**config.mk**
```make
export PLATFORM = asap7
export DESIGN_NAME = bcd_occupancy_counter
export DESIGN_NICKNAME = d
export VERILOG_FILES = /design/src/rtl/bcd_pkg.sv /design/src/rtl/bcd_digit.sv /design/src/rtl/bcd_occupancy_counter.sv
export SDC_FILE = /design/constraint.sdc
export NUM_CORES = 1
export LEC_CHECK = 0
export BUFFER_PORTS_ARGS = -buffer_cell BUFx2_ASAP7_75t_R
export CORE_MARGIN = 1
export CORE_UTILIZATION = 56
export CORNER = WC
export DETAILED_ROUTE_END_ITERATION = 8
export PLACE_DENSITY = 0.85
export SLEW_MARGIN = 15
export SYNTH_ARGS = -nofsm -noshare
export SYNTH_HDL_FRONTEND = slang
export SYNTH_SLANG_ARGS = --single-unit
```
**constraint.sdc**
```tcl
# times in ps, capacitances in fF
create_clock -name clk -period 540 [get_ports clk]
set_input_delay 27 -clock clk [delete_from_list [all_inputs] [get_ports clk]]
set_output_delay 27 -clock clk [all_outputs]
set_load 2 [all_outputs]
```
**src/rtl/bcd_pkg.sv**
```systemverilog
// bcd_pkg: shared types and helpers for the BCD occupancy counter.
//   bcd_digit_t  - one decade (4 bits, 0..9)
//   bcd_vec_t    - packed BCD vector sized for the widest supported count
//   to_bcd()     - constant-foldable binary -> packed BCD conversion
package bcd_pkg;

  localparam int MAX_DIGITS = 4;

  typedef logic [3:0]              bcd_digit_t;
  typedef logic [4*MAX_DIGITS-1:0] bcd_vec_t;

  localparam bcd_digit_t BCD_MAX = 4'd9;
  localparam bcd_digit_t BCD_MIN = 4'd0;

  // Digit 0 lands in bits [3:0]; decades above 'digits' stay zero.
  function automatic bcd_vec_t to_bcd(input int value, input int digits);
    bcd_vec_t r;
    int       v;
    r = '0;
    v = value;
    for (int i = 0; i < MAX_DIGITS; i++) begin
      if (i < digits) begin
        r[4*i +: 4] = 4'(v % 10);
        v = v / 10;
      end
    end
    return r;
  endfunction

endpackage

```
**src/rtl/bcd_digit.sv**
```systemverilog
// bcd_digit: one BCD decade of the occupancy counter.
//   clk        - rising-edge clock
//   ld         - synchronous load (clear / wrap), overrides en
//   ld_val     - value taken on ld
//   en         - step this decade by one
//   up         - step direction, 1 = increment, 0 = decrement
//   digit      - registered decade value, always 0..9
//   carry_out  - en & up & digit==9  (combinational, feeds next en)
//   borrow_out - en & ~up & digit==0 (combinational, feeds next en)
module bcd_digit
  import bcd_pkg::*;
(
  input  logic       clk,
  input  logic       ld,
  input  bcd_digit_t ld_val,
  input  logic       en,
  input  logic       up,
  output bcd_digit_t digit,
  output logic       carry_out,
  output logic       borrow_out
);

  bcd_digit_t digit_q, digit_d;

  assign carry_out  = en &  up & (digit_q == BCD_MAX);
  assign borrow_out = en & ~up & (digit_q == BCD_MIN);

  always_comb begin
    digit_d = digit_q;
    if (ld) begin
      digit_d = ld_val;
    end else if (en) begin
      if (up) digit_d = (digit_q == BCD_MAX) ? BCD_MIN : digit_q + 4'd1;
      else    digit_d = (digit_q == BCD_MIN) ? BCD_MAX : digit_q - 4'd1;
    end
  end

  always_ff @(posedge clk) digit_q <= digit_d;

  assign digit = digit_q;

endmodule

```
**src/rtl/bcd_occupancy_counter.sv**
```systemverilog
// bcd_occupancy_counter: bounded multi-decade BCD up/down occupancy count.
//   clk     - rising-edge clock
//   reset   - synchronous active-high reset
//   clr     - synchronous clear, same effect as reset
//   incr    - vehicle-entered pulse
//   decr    - vehicle-exited pulse
//   bcd     - registered count, digit 0 in [3:0]
//   full    - count == CAPACITY
//   empty   - count == 0
//   ovf_err - sticky, incr seen while full
//   unf_err - sticky, decr seen while empty
// Build option: define BCDCNT_WRAP_EN to wrap at the bounds (full->0,
// empty->CAPACITY) instead of saturating; error flags are set either way.
module bcd_occupancy_counter
  import bcd_pkg::*;
#(
  parameter int DIGITS   = 2,
  parameter int CAPACITY = 25
) (
  input  logic                clk,
  input  logic                reset,
  input  logic                clr,
  input  logic                incr,
  input  logic                decr,
  output logic [4*DIGITS-1:0] bcd,
  output logic                full,
  output logic                empty,
  output logic                ovf_err,
  output logic                unf_err
);

  if (DIGITS < 1 || DIGITS > MAX_DIGITS) begin : g_bad_digits
    $error("bcd_occupancy_counter: DIGITS must be 1..4");
  end
  if (CAPACITY < 1 || CAPACITY > 10**DIGITS - 1) begin : g_bad_cap
    $error("bcd_occupancy_counter: CAPACITY out of range for DIGITS");
  end

  localparam bcd_vec_t            CAP_BCD_ALL = to_bcd(CAPACITY, DIGITS);
  localparam logic [4*DIGITS-1:0] CAP_BCD     = CAP_BCD_ALL[4*DIGITS-1:0];

  logic [4*DIGITS-1:0] bcd_q;
  logic [DIGITS:0]     en_chain;
  logic [DIGITS-1:0]   carry, borrow;
  logic                ovf_q, ovf_d, unf_q, unf_d;
  logic                tick, sign, clear;
  logic                refuse_up, refuse_dn;
  logic                ld;
  logic [4*DIGITS-1:0] ld_val;

  // Flags decode straight from registered digits, so they line up with bcd.
  assign full  = (bcd_q == CAP_BCD);
  assign empty = (bcd_q == '0);

  always_comb begin
    tick        = incr ^ decr;       // both high cancels
    sign        = incr;
    clear       = reset | clr;
    refuse_up   = tick &  sign & full;
    refuse_dn   = tick & ~sign & empty;
    en_chain[0] = tick & ~refuse_up & ~refuse_dn & ~clear;
    ld          = clear;
    ld_val      = '0;
`ifdef BCDCNT_WRAP_EN
    if (!clear && refuse_up) begin
      ld     = 1'b1;
      ld_val = '0;
    end else if (!clear && refuse_dn) begin
      ld     = 1'b1;
      ld_val = CAP_BCD;
    end
`endif
    ovf_d = clear ? 1'b0 : (ovf_q | refuse_up);
    unf_d = clear ? 1'b0 : (unf_q | refuse_dn);
  end

  for (genvar g = 0; g < DIGITS; g++) begin : g_dig
    bcd_digit u_digit (
      .clk       (clk),
      .ld        (ld),
      .ld_val    (ld_val[4*g +: 4]),
      .en        (en_chain[g]),
      .up        (sign),
      .digit     (bcd_q[4*g +: 4]),
      .carry_out (carry[g]),
      .borrow_out(borrow[g])
    );
    // Ripple: a decade rolling over steps the next one in the same cycle.
    assign en_chain[g+1] = carry[g] | borrow[g];
  end

  always_ff @(posedge clk) begin
    if (reset) begin
      ovf_q <= 1'b0;
      unf_q <= 1'b0;
    end else begin
      ovf_q <= ovf_d;
      unf_q <= unf_d;
    end
  end

  assign bcd     = bcd_q;
  assign ovf_err = ovf_q;
  assign unf_err = unf_q;

endmodule

```
# --- Word-level counts from Yosys, hierarchy flattened ---
# Cells that the tools add are included.
word_totals:
  wordCells: 41
  reg_bits: 10
  output_inout_bits: 12
classes:
  n_eq_ne: 3
  muxes: 6
  bitwise: 20
  addsub: 4
  reduce_logical: 4
op_table:
  columns: ["op", "n"]
  rows:
  - ["4-bit 2-to-1 mux", 6]
  - ["1-bit AND", 11]
  - ["4-bit by 1-bit adder with 4-bit output (second input constant)", 2]
  - ["4-bit equality test (second input constant)", 2]
  - ["8-bit by 6-bit equality test with 1-bit output (second input constant)", 1]
  - ["4-bit logical NOT", 2]
  - ["8-bit logical NOT", 1]
  - ["4-bit by 1-bit subtractor with 4-bit output (second input constant)", 2]
  - ["1-bit inverter", 4]
  - ["1-bit OR", 4]
  - ["2-bit OR reduction", 1]
  - ["1-bit XOR", 1]

# --- Longest topological paths before layout ---
# Gate-level depths: netlist of run 1.
logic_depth:
  ltp_word: 10
  depth_mapped: 8
  mapped_depth_nobuf: 5

# --- Modules after synthesis ---
# From an unflattened synthesis of run 1, not the netlist that was laid out.
hier_totals:
  cells_unflattened: 127
  area_unflattened_um2: 15.251
by_module_without_submodules:
  columns: ["module", "seq_area_each_um2", "instances", "area_each_um2", "cells_per_inst"]
  rows:
  - ["bcd_digit", 1.166, 2, 6.430, 51]
  - ["bcd_occupancy_counter", 0.583, 1, 2.391, 25]

# --- Least setup slack after synthesis of run 1 ---
# No wires, ideal clock.
synth_timing:
  path_kind: "register to register"
  from: "reg g_dig[1].u_digit.digit_q[3]"
  to: "reg g_dig[1].u_digit.digit_q[2]"
  required_time_ps: 513.1
  arrival_ps: 377.2
  setup_slack_ps: 135.9
  setup_time_ps: 26.9
  path_stages_with_launch: 8
  path_cell_list: "DFFHQNx1 AND5x2 NAND3x1 AO22x2 BUFx6f NAND2x1 OA211x2 BUFx6f"
synth_between:
  elab_chain_cells: 9
  word_cells_on_any_way: 19
  cone_classes: "eq/ne: 2; mux: 3; bitwise: 12; reduce/logical: 2"
synth_rtl:
  columns: ["element", "line_no", "rtl"]
  rows:
  - ["from (decl)", "bcd_digit.sv:23", "bcd_digit_t digit_q, digit_d;"]
  - ["from (signal assigned)", "bcd_digit.sv:38", "always_ff @(posedge clk) digit_q <= digit_d;"]
  - ["8-bit by 6-bit equality test with 1-bit output", "bcd_occupancy_counter.sv:52", "assign full = (bcd_q == CAP_BCD);"]
  - ["1-bit AND", "bcd_occupancy_counter.sv:59", "refuse_up = tick & sign & full;"]
  - ["1-bit inverter", "bcd_occupancy_counter.sv:61", "en_chain[0] = tick & ~refuse_up & ~refuse_dn & ~clear;"]
  - ["1-bit AND (3 in a row)", "bcd_occupancy_counter.sv:61", null]
  - ["1-bit AND, on equally long branches (2 in a row)", "bcd_digit.sv:25, bcd_digit.sv:26", null]
  - ["1-bit OR", "bcd_occupancy_counter.sv:89", "assign en_chain[g+1] = carry[g] | borrow[g];"]
# Several ways; a longest one is shown, not always the timed one.
# A chain may end at the register's enable or synchronous reset.

# --- Final worst setup path of run 1 ---
layout_timing:
  from: "reg g_dig[0].u_digit.digit_q[3]"
  to: "reg g_dig[1].u_digit.digit_q[2]"
layout_between:
  elab_chain_cells: 9
  word_cells_on_any_way: 16
  cone_classes: "eq/ne: 2; bitwise: 12; reduce/logical: 2"
layout_rtl:
  columns: ["element", "line_no"]
  rows:
  - ["from (decl)", "bcd_digit.sv:23"]
  - ["from (signal assigned)", "bcd_digit.sv:38"]
  - ["8-bit by 6-bit equality test with 1-bit output", "bcd_occupancy_counter.sv:52"]
  - ["1-bit AND", "bcd_occupancy_counter.sv:59"]
  - ["1-bit inverter", "bcd_occupancy_counter.sv:61"]
  - ["1-bit AND (3 in a row)", "bcd_occupancy_counter.sv:61"]
  - ["1-bit AND, on equally long branches (2 in a row)", "bcd_digit.sv:25, bcd_digit.sv:26"]
  - ["1-bit OR (*)", "bcd_occupancy_counter.sv:89"]
# Every way passes the cells marked *; elsewhere a longest branch is shown, timed or not.

==> summary.md, run 1 <==
| Metric | Value |
|---|---|
| Worst IR drop on VDD | `1.125 mV` |
| Reg2reg setup slack | `116 ps` |
| CP peak stage delay | `135 ps` |
| Worst setup EP type | `flop` |
| Maximum number of pins on one net before global-route repair | `16` |
| LEAKAGE | `roughly 190 nW` |
| Syn Area/Cell | `0.1157 µm²` |
| CP max stage cell | `DFFHQNx1` |
| Setup TNS | `0 ps` |
| Syn_nets | `~120` |
| Post-layout min period | `423.9 ps` |
| CP max FO | `10` |
| GRT Residual Overflow | `0` |
| Syn Std Cell Area | `about 13 µm²` |
| Post-cts gate resize count | `0` |
| Vias in the first global route | `995` |
| Initial Util | `0.5928` |
| Hold depth | `4` |
| Ant. Diodes | `0` |
| Non-filler cells in the finished layout | `152` |
| Leading area contributor after synthesis | `DFFHQNx1` |
| Die area | `46.68 µm²` |
| Endpoints failing setup | `0` |
| Num Clock Sinks | `10` |
| Drt first-iter violations | `23` |
| Post-synthesis cell count | `113` |
| Row cnt | `17` |
| WS Path Type | `reg -> reg` |
| RSZ-0062 raised after global routing | `no` |
| Grt M4 use | `0.02288` |
| Critical Path AT | `463 ps` |
| Syn. warnings | `1` |
| Sequential area share after synthesis | `0.2230` |
| WL final | `between 200 and 300 µm` |
| Remaining DRCs | `0` |
| Core area | `approximately 22 µm²` |
| Die Height | `6.832 µm` |
| Commonest non-fill, non-tap cell in the layout | `BUFx2` |
| Share of the synthesized area in the top cell type | `0.2230` |
| Ports | `17` |
| Top Usage Layer GRT | `M2` |
| Hold path endpoint | `g_dig[1].u_digit.digit[1]` |
| First-pass GRT wire length | `between 400 and 500 µm` |
| Post-CTS Setup Inserts | `0` |
| Crit-path cells | `AND5x2 -> NAND3x1 -> AO22x2 -> NAND2x1 -> OA211x2` |
| Worst Path Buf+Inv | `0` |
| H-tree depth | `1` |
| CTS buffer count | `3` |
| Tot GR Track Use | `0.07603` |
| Outcome | `completed` |
| GPL Wtd Cong | `between 0.4 and 0.5` |
| Detailed Routing Iterations Pass 1 | `2` |
| Final hold vios | `0` |
| Period utilization | `0.7851` |
| Slew HR | `0.5750` |
| Post-CTS Hold Buffers | `0` |
| Yosys cell types | `28` |
| Bufs on Longest Clock Path | `2` |
| Tot Pwr | `34.73 µW` |
| Power per standard cell area | `2474 nW/µm²` |
| Most frequent cells in the layout | `BUFx2, INVx1, AO21x1, DFFHQNx1, OA211x2` |
| R2R Path End | `g_dig[1].u_digit.digit[2]` |
| Min-delay src | `clr` |
| Pin slew with the least headroom to its limit | `136.0 ps` |
| Die Wd | `6.832 µm` |
| Worst EP required | `579 ps` |
| Share of cells above drive strength 1 | `0.3983` |
| DRT antenna net count | `0` |
| Fmax | `2359 MHz` |
| HP Class | `in -> reg` |
| # placed instances | `149` |
| Startpoint Class | `flop` |
| Max Transition Viols Final | `0` |
| M2 Track Usage GR | `0.1800` |
| Vias | `1056` |
| TritonCTS clock tree | `built` |
| Placement Setup Slack | `118.3 ps` |
| Synth Register Bits | `10` |
| Clk slew on worst S/H paths | `29 ps` |
| GRT M3 Usage | `0.1336` |
| Root buffer cell | `BUFx2` |
| Vias/cell | `6.947` |
| Reg-to-Reg Start | `g_dig[0].u_digit.digit[3]` |
| Top Family by Delay on Critical Path | `simple AND/OR/NAND/NOR gates` |
| Latest clock arrival within the worst-skew pair | `58 ps` |
| # port buffers | `16` |
| Clock skew | `between 3 and 4 ps` |
| Top cells by area, synth | `DFFHQNx1, AO21x1, OA211x2, AND3x1, AND4x1` |
| WL/cell | `1.671 µm` |
| Max-Cap Viols | `0` |
| Layout area overhead | `7.360%` |
| Nets | `125` |
| Detailed placement HPWL | `188.2 µm` |
| Reg2reg path depth | `5` |
| Final critical-path setup slack | `116.1 ps` |
-- logic make-up after synthesis --
kind of cell              synth area share
buffers and inverters               0.1583
AOI/OAI and AO/OA                   0.2965
xor gates and xnor gates           0.03679
and+or+nand+nor                     0.2854
DFF                                 0.2230
-- area by class of cell --
type | instances | area [µm²]
clock buffer | 3 | 0.2187
fill | 130 | 8.019
inverter | 14 | 0.6561
multi-input combinational | 75 | 8.092
sequential | 10 | 2.916
tap | 34 | 0.9914
timing repair buffer | 16 | 1.166
-- report_power, final --
part | switching (mW) | total, mW | internal [mW]
clock network | 0.00561 | 0.0101 | 0.00444
registers | 0.000420 | 0.0180 | 0.0176
logic | 0.00327 | 0.00667 | 0.00323
-- sequential cells by signal (all words and copies together) (netlist names) --
| register | cells |
|---|---|
| g_dig.u_digit.digit | 8 |
| ovf_err | 1 |
| unf_err | 1 |
-- worst register-to-register path: stages (launching register included) --
cell and delay (ps):
DFFHQNx1 135, AND5x2 83, NAND3x1 27, AO22x2 66, NAND2x1 44, OA211x2 50
-- routing by layer --
metal  vias to the layer above  routed length, µm
M1                         409                  -
M2                         570                100
M3                          68                117
M4                           9                 26
M5                           0                  9
M6                           0                  0
M7                           -                  0
-- cell usage after synthesis (all sizes together) --
library cell	count
NOR2	4
AND4	6
OA211	8
DFFHQN	10
AO221	3
AND2	5
NAND3	2
AO21	11
INV	14
AOI22	1
OR3	3
OA21	6
AOI21	1
XOR2	1
OAI21	3
AO22	1
AND3	7
AO222	1
XNOR2	2
OR4	2
NAND2	6
AND5	2
BUF	14
-- metrics by stage --
| step | util | area (µm²) | hold WS [ps] |
|---|---|---|---|
| 6_report | 0.6365 | 14.04 | 25.17 |
| 5_1_grt | 0.6365 | 14.04 | 27.12 |
| 4_1_cts | 0.6365 | 14.04 | 24.47 |
| 3_5_place_dp | 0.6266 | 13.82 | 90.53 |
| 3_3_place_gp | 0.6266 | 13.82 | 91.45 |
| 2_1_floorplan | - | 13.08 | 60.74 |
-- how the worst max path moves through the flow --
stage	cells after the start	start	end
3_3_place_gp	5	g_dig[0].u_digit.digit[3]	g_dig[1].u_digit.digit[2]
3_5_place_dp	5	g_dig[0].u_digit.digit[3]	g_dig[1].u_digit.digit[2]
6_report	5	g_dig[0].u_digit.digit[3]	g_dig[1].u_digit.digit[2]
2_1_floorplan	7	g_dig[1].u_digit.digit[3]	g_dig[1].u_digit.digit[2]
5_1_grt	5	g_dig[0].u_digit.digit[3]	g_dig[1].u_digit.digit[2]
4_1_cts	5	g_dig[0].u_digit.digit[3]	g_dig[1].u_digit.digit[2]
Power figures use the tool's default switching activity.
==> run 2, diff against run 1 <==
--- a/config.mk
+++ b/config.mk
@@ -7,10 +7,10 @@
 export LEC_CHECK = 0
 export BUFFER_PORTS_ARGS = -buffer_cell BUFx2_ASAP7_75t_R
 export CORE_MARGIN = 1
-export CORE_UTILIZATION = 56
+export CORE_UTILIZATION = 50
 export CORNER = WC
 export DETAILED_ROUTE_END_ITERATION = 8
-export PLACE_DENSITY = 0.85
+export PLACE_DENSITY = 0.8
 export SLEW_MARGIN = 15
 export SYNTH_ARGS = -nofsm -noshare
 export SYNTH_HDL_FRONTEND = slang
==> constraint.sdc (replaced) <==
# times in ps, capacitances in fF
create_clock -name clk -period 390 [get_ports clk]
set_input_delay 19.5 -clock clk [delete_from_list [all_inputs] [get_ports clk]]
set_output_delay 19.5 -clock clk [all_outputs]
set_load 2 [all_outputs]
==> summary.md, run 2 (synthesis results as in run 1) <==
| Metric | Value |
|---|---|
| Fmax | `2665 MHz (+13%)` |
| Final hold vios | `0 (unchanged)` |
| Reg-to-Reg Start | `g_dig[0].u_digit.digit[0]` |
| Die area | `50.61 µm² (+8.4%)` |
| Outcome | `completed` |
| HP Class | `in -> reg` |
| WL/cell | `1.571 µm (-6.0%)` |
| Vias in the first global route | `1040 (+4.5%)` |
| Core area | `24.67 µm² (+12%)` |
| Share of cells above drive strength 1 | `0.4697 (+0.07139)` |
| Post-route design area | `15.24 µm² (+8.5%)` |
| GPL Wtd Cong | `0.5151 (+5.6%)` |
| Min-delay src | `clr` |
| Critical Path AT | `436 ps (-26 ps)` |
| Setup TNS | `0 ps (unchanged)` |
| Post-layout min period | `375.2 ps (-48.77 ps)` |
| Worst setup EP type | `flop` |
| Post-CTS Setup Inserts | `0 (unchanged)` |
| Post-CTS Hold Buffers | `0 (unchanged)` |
| CP startpoint | `g_dig[0].u_digit.digit[0]` |
| Clk slew on worst S/H paths | `32 ps (+3 ps)` |
| RSZ-0062 raised after global routing | `no` |
| Worst IR drop on VDD | `2.379 mV (+110%)` |
| Initial Util | `0.5301 (-0.06270)` |
| Bufs on Longest Clock Path | `2 (unchanged)` |
| Latest clock arrival within the worst-skew pair | `59 ps (about the same)` |
| CP max FO | `8 (-2)` |
| LEAKAGE | `212.6 nW (+12%)` |
| # port buffers | `16 (unchanged)` |
| Core Util, Final | `0.6176 (-0.01887)` |
| Most frequent cells in the layout | `BUFx2, INVx1, AO21x1, DFFHQNx1, OA211x2` |
| Vias/cell | `6.494 (-6.5%)` |
| Startpoint Class | `flop` |
| Power per standard cell area | `3473 nW/µm² (+40%)` |
| Num Clock Sinks | `10 (unchanged)` |
| Row cnt | `18 (+1)` |
| Slew HR | `0.6728 (+0.09778)` |
| Vias | `1091 (+3.3%)` |
| Commonest non-fill, non-tap cell in the layout | `BUFx2` |
| Largest register FFs | `8 (unchanged)` |
| Clock skew | `4.754 ps (+1.203 ps)` |
| Maximum number of pins on one net before global-route repair | `15 (-1)` |
| WL final | `264 µm (+3.9%)` |
| WS Path Type | `reg -> reg` |
| Post-cts gate resize count | `0 (unchanged)` |
| Dpl cell area | `14.90 µm² (+7.8%)` |
| Pin slew with the least headroom to its limit | `104.7 ps (-31.29 ps)` |
| TritonCTS clock tree | `built` |
| Drt first-iter violations | `27 (+17%)` |
| Worst EP required | `451 ps (-128 ps)` |
| Detailed placement HPWL | `208.7 µm (+11%)` |
| H-tree depth | `1 (unchanged)` |
| Die Height | `7.114 µm (+4.1%)` |
| Tot GR Track Use | `0.06622 (-0.009809)` |
| GRT Residual Overflow | `0 (unchanged)` |
| Max Transition Viols Final | `0 (unchanged)` |
| Ports | `17 (unchanged)` |
| DRT antenna net count | `0 (unchanged)` |
| Period utilization | `0.9620 (+0.1769)` |
| Endpoints failing setup | `0 (unchanged)` |
| Max-Cap Viols | `0 (unchanged)` |
| Root buffer cell | `BUFx2` |
| Die Wd | `7.114 µm (+4.1%)` |
| Layout area overhead | `16.50%` |
| Ant. Diodes | `0 (unchanged)` |
| CTS buffer count | `3 (unchanged)` |
| First-pass GRT wire length | `436 µm (+0.93%)` |
| Detailed Routing Iterations Pass 1 | `3 (+1)` |
| Remaining DRCs | `0 (unchanged)` |
| Nets | `138 (+10%)` |
-- run 2: cell count changes in the layout (fill, tap and decap cells not counted) --
cell	previous run	this run
BUFx2	19	31
BUFx3	0	1
BUFx4f	0	1
NAND2x1	6	5
NAND2x2	0	1
-- run 2: where the power goes --
part / switching (mW) / internal [mW] / total, mW
sequential: 0.000315 / 0.0243 / 0.0246
combinational: 0.00503 / 0.00490 / 0.0101
clock: 0.00842 / 0.00975 / 0.0182
total: 0.0138 / 0.0389 / 0.0529
-- run 2: cell type report --
class | count | area, µm²
fill | 141 | 9.433
multi-input combinational | 75 | 8.150
sequential | 10 | 2.916
timing repair buffer | 29 | 2.129
tap | 36 | 1.050
inverter | 14 | 0.6561
clock buffer | 4 | 0.3353
-- run 2: layer usage --
layer  vias up  track usage  wire, µm
M2         568       0.1442        97
M7           -            0         0
M5           0      0.02645         9
M3          77       0.1346       129
M6           0            0         0
M1         436            -         -
M4          10      0.01503        28
-- run 2: worst paths after layout --
| kind | slack, ps | to | depth (start not counted) |
|---|---|---|---|
| setup / recovery | 15 | g_dig[0].u_digit.digit[0] | 5 |
| hold / removal | 11 | unf_err | 3 |
| setup reg to reg | 15 | g_dig[0].u_digit.digit[0] | 5 |
| hold reg to reg | 101 | ovf_err | 2 |
-- run 2: through the flow --
| stage | setup slack, ps | total power [mW] | hold WS [ps] | std cells |
|---|---|---|---|---|
| after floorplan | -4.902 | 0.03371 | 53.24 | 113 |
| after global placement | 24.68 | 0.03543 | 78.25 | 164 |
| after detailed placement | 17.03 | 0.03557 | 80.89 | 164 |
| after CTS | 17.40 | 0.05283 | 12.66 | 168 |
| after global routing | 7.289 | 0.05412 | 12.48 | 168 |
| final | 14.82 | 0.05291 | 10.56 | 168 |
-- run 2: worst max-delay path, cell delays in order (launching register included) --
cell and delay, ps:
DFFHQNx1 119, AND2x2 61, NAND3x1 38, AO22x2 64, XNOR2x2 62, AND2x2 29
==> run 3, diff against run 2 <==
--- a/config.mk
+++ b/config.mk
@@ -11,7 +11,9 @@
 export CORNER = WC
 export DETAILED_ROUTE_END_ITERATION = 8
 export PLACE_DENSITY = 0.8
+export REMOVE_ABC_BUFFERS = 1
 export SLEW_MARGIN = 15
 export SYNTH_ARGS = -nofsm -noshare
 export SYNTH_HDL_FRONTEND = slang
 export SYNTH_SLANG_ARGS = --single-unit
+export TNS_END_PERCENT = 20
==> summary.md, run 3 (synthesis results as in run 1) <==
| Metric | Value |
|---|---|
| First-pass GRT wire length | `414 µm (-5.0%)` |
| Pin slew with the least headroom to its limit | `114.2 ps (+9.482 ps)` |
| Post-CTS Hold Buffers | `0 (unchanged)` |
| Root buffer cell | `BUFx2` |
| Remaining DRCs | `0 (unchanged)` |
| Worst EP required | `429 ps (-22 ps)` |
| Post-route design area | `14.96 µm² (-1.8%)` |
| Setup TNS | `0 ps (unchanged)` |
| Initial Util | `0.5301 (unchanged)` |
| M2 Track Usage GR | `0.1491 (+0.004905)` |
| Share of cells above drive strength 1 | `0.4496 (-0.02008)` |
| Dpl cell area | `14.62 µm² (-1.9%)` |
| Slew HR | `0.6431 (-0.02963)` |
| Non-filler cells in the finished layout | `165 (-1.8%)` |
| Grt M4 use | `0.01586 (+0.0008347)` |
| Endpoints failing setup | `0 (unchanged)` |
| WL M4 | `24 µm (-14%)` |
| Die Wd | `7.114 µm (unchanged)` |
| Reg2reg setup slack | `12 ps (-3 ps)` |
| Filler cells | `139 (-1.4%)` |
| Post-cts gate resize count | `0 (unchanged)` |
| Worst setup EP type | `flop` |
| Vias in the first global route | `968 (-6.9%)` |
| WS Path Type | `reg -> reg` |
| Most frequent cells in the layout | `BUFx2, INVx1, AO21x1, DFFHQNx1, OA211x2` |
| WL/cell | `1.497 µm (-4.7%)` |
| Detailed Routing Iterations Pass 1 | `3 (unchanged)` |
| Post-CTS Setup Inserts | `0 (unchanged)` |
| Die area | `50.61 µm² (unchanged)` |
| Post-layout min period | `378.2 ps (+2.998 ps)` |
| Final hold vios | `0 (unchanged)` |
| Clock skew | `4.062 ps (-0.6923 ps)` |
| Nets | `135 (-2.2%)` |
| Final critical-path setup slack | `11.83 ps (-2.998 ps)` |
| GPL Wtd Cong | `0.5223 (+1.4%)` |
| Fmax | `2644 MHz (-0.79%)` |
| Drt first-iter violations | `28 (+3.7%)` |
| Vias | `1059 (-2.9%)` |
| DRT antenna net count | `0 (unchanged)` |
| Hold_ws | `17.12 ps (+6.560 ps)` |
| Top Usage Layer GRT | `M2` |
| Detailed placement HPWL | `193.3 µm (-7.4%)` |
| Startpoint Class | `flop` |
| Vias/cell | `6.418 (-1.2%)` |
| # placed instances | `161 (-1.8%)` |
| Power per standard cell area | `3523 nW/µm² (+1.4%)` |
| GRT Residual Overflow | `0 (unchanged)` |
| Bufs on Longest Clock Path | `2 (unchanged)` |
| Maximum number of pins on one net before global-route repair | `15 (unchanged)` |
| Row cnt | `18 (unchanged)` |
| WL final | `247 µm (-6.4%)` |
| Period utilization | `0.9697 (+0.007686)` |
| TritonCTS clock tree | `built` |
| H-tree depth | `1 (unchanged)` |
| HP Class | `in -> reg` |
| CP max FO | `8 (unchanged)` |
| Commonest non-fill, non-tap cell in the layout | `BUFx2` |
| M3 Wirelength | `121 µm (-6.2%)` |
| Clk slew on worst S/H paths | `33 ps (about the same)` |
| GRT M3 Usage | `0.1170 (-0.01761)` |
| Core Util, Final | `0.6064 (-0.01123)` |
| Layout area overhead | `14.38%` |
| Ant. Diodes | `0 (unchanged)` |
| Worst IR drop on VDD | `2.072 mV (-13%)` |
| Die Height | `7.114 µm (unchanged)` |
| Tot GR Track Use | `0.06394 (-0.002281)` |
| RSZ-0062 raised after global routing | `no` |
| Core area | `24.67 µm² (unchanged)` |
| Critical Path AT | `417 ps (-19 ps)` |
| Max Transition Viols Final | `0 (unchanged)` |
| Num Clock Sinks | `10 (unchanged)` |
| Placement Setup Slack | `16.55 ps (-0.4871 ps)` |
| Ports | `17 (unchanged)` |
| Latest clock arrival within the worst-skew pair | `58 ps (about the same)` |
| # port buffers | `16 (unchanged)` |
| Largest register FFs | `8 (unchanged)` |
| Outcome | `completed` |
| Tot Pwr | `52.70 µW (-0.40%)` |
| CTS buffer count | `3 (unchanged)` |
| LEAKAGE | `207.8 nW (-2.3%)` |
| Max-Cap Viols | `0 (unchanged)` |
| M2 Wirelength | `90 µm (-7.2%)` |
[run 3: where the power goes]
group | total [mW] | leakage, nW | switching, mW | internal, mW
sequential | 0.0246 | 25.3 | 0.000255 | 0.0243
clock | 0.0183 | 4.71 | 0.00855 | 0.00976
combinational | 0.00984 | 178 | 0.00490 | 0.00476
total | 0.0527 | 208 | 0.0137 | 0.0388
[run 3: worst paths after layout]
kind | from | endpoint | cells past startpoint
setup / recovery | g_dig[0].u_digit.digit[1] | g_dig[1].u_digit.digit[2] | 5
hold / removal | reset | g_dig[1].u_digit.digit[1] | 4
setup reg to reg | g_dig[0].u_digit.digit[1] | g_dig[1].u_digit.digit[2] | 5
hold reg to reg | unf_err | unf_err | 2
[run 3: layer usage]
layer  share of wire  up-vias
M1                 -      430
M2              0.36      555
M3              0.49       62
M4             0.097       12
M5             0.040        0
M6                 0        0
M7                 0        -
[run 3: cell type report]
cell class	count	area [µm²]	share of cell area
sequential	10	2.916	0.1949
timing repair buffer	26	1.910	0.1277
clock buffer	4	0.3353	0.02242
inverter	14	0.6561	0.04386
tap	36	1.050	0.07018
multi-input combinational	75	8.092	0.5409
[run 3: critical path, stage by stage, from the launching register on]
cell,delay [ps]
DFFHQNx1,107
AND5x2,67
NAND3x1,26
AO22x2,63
NAND2x1,43
OA211x2,49
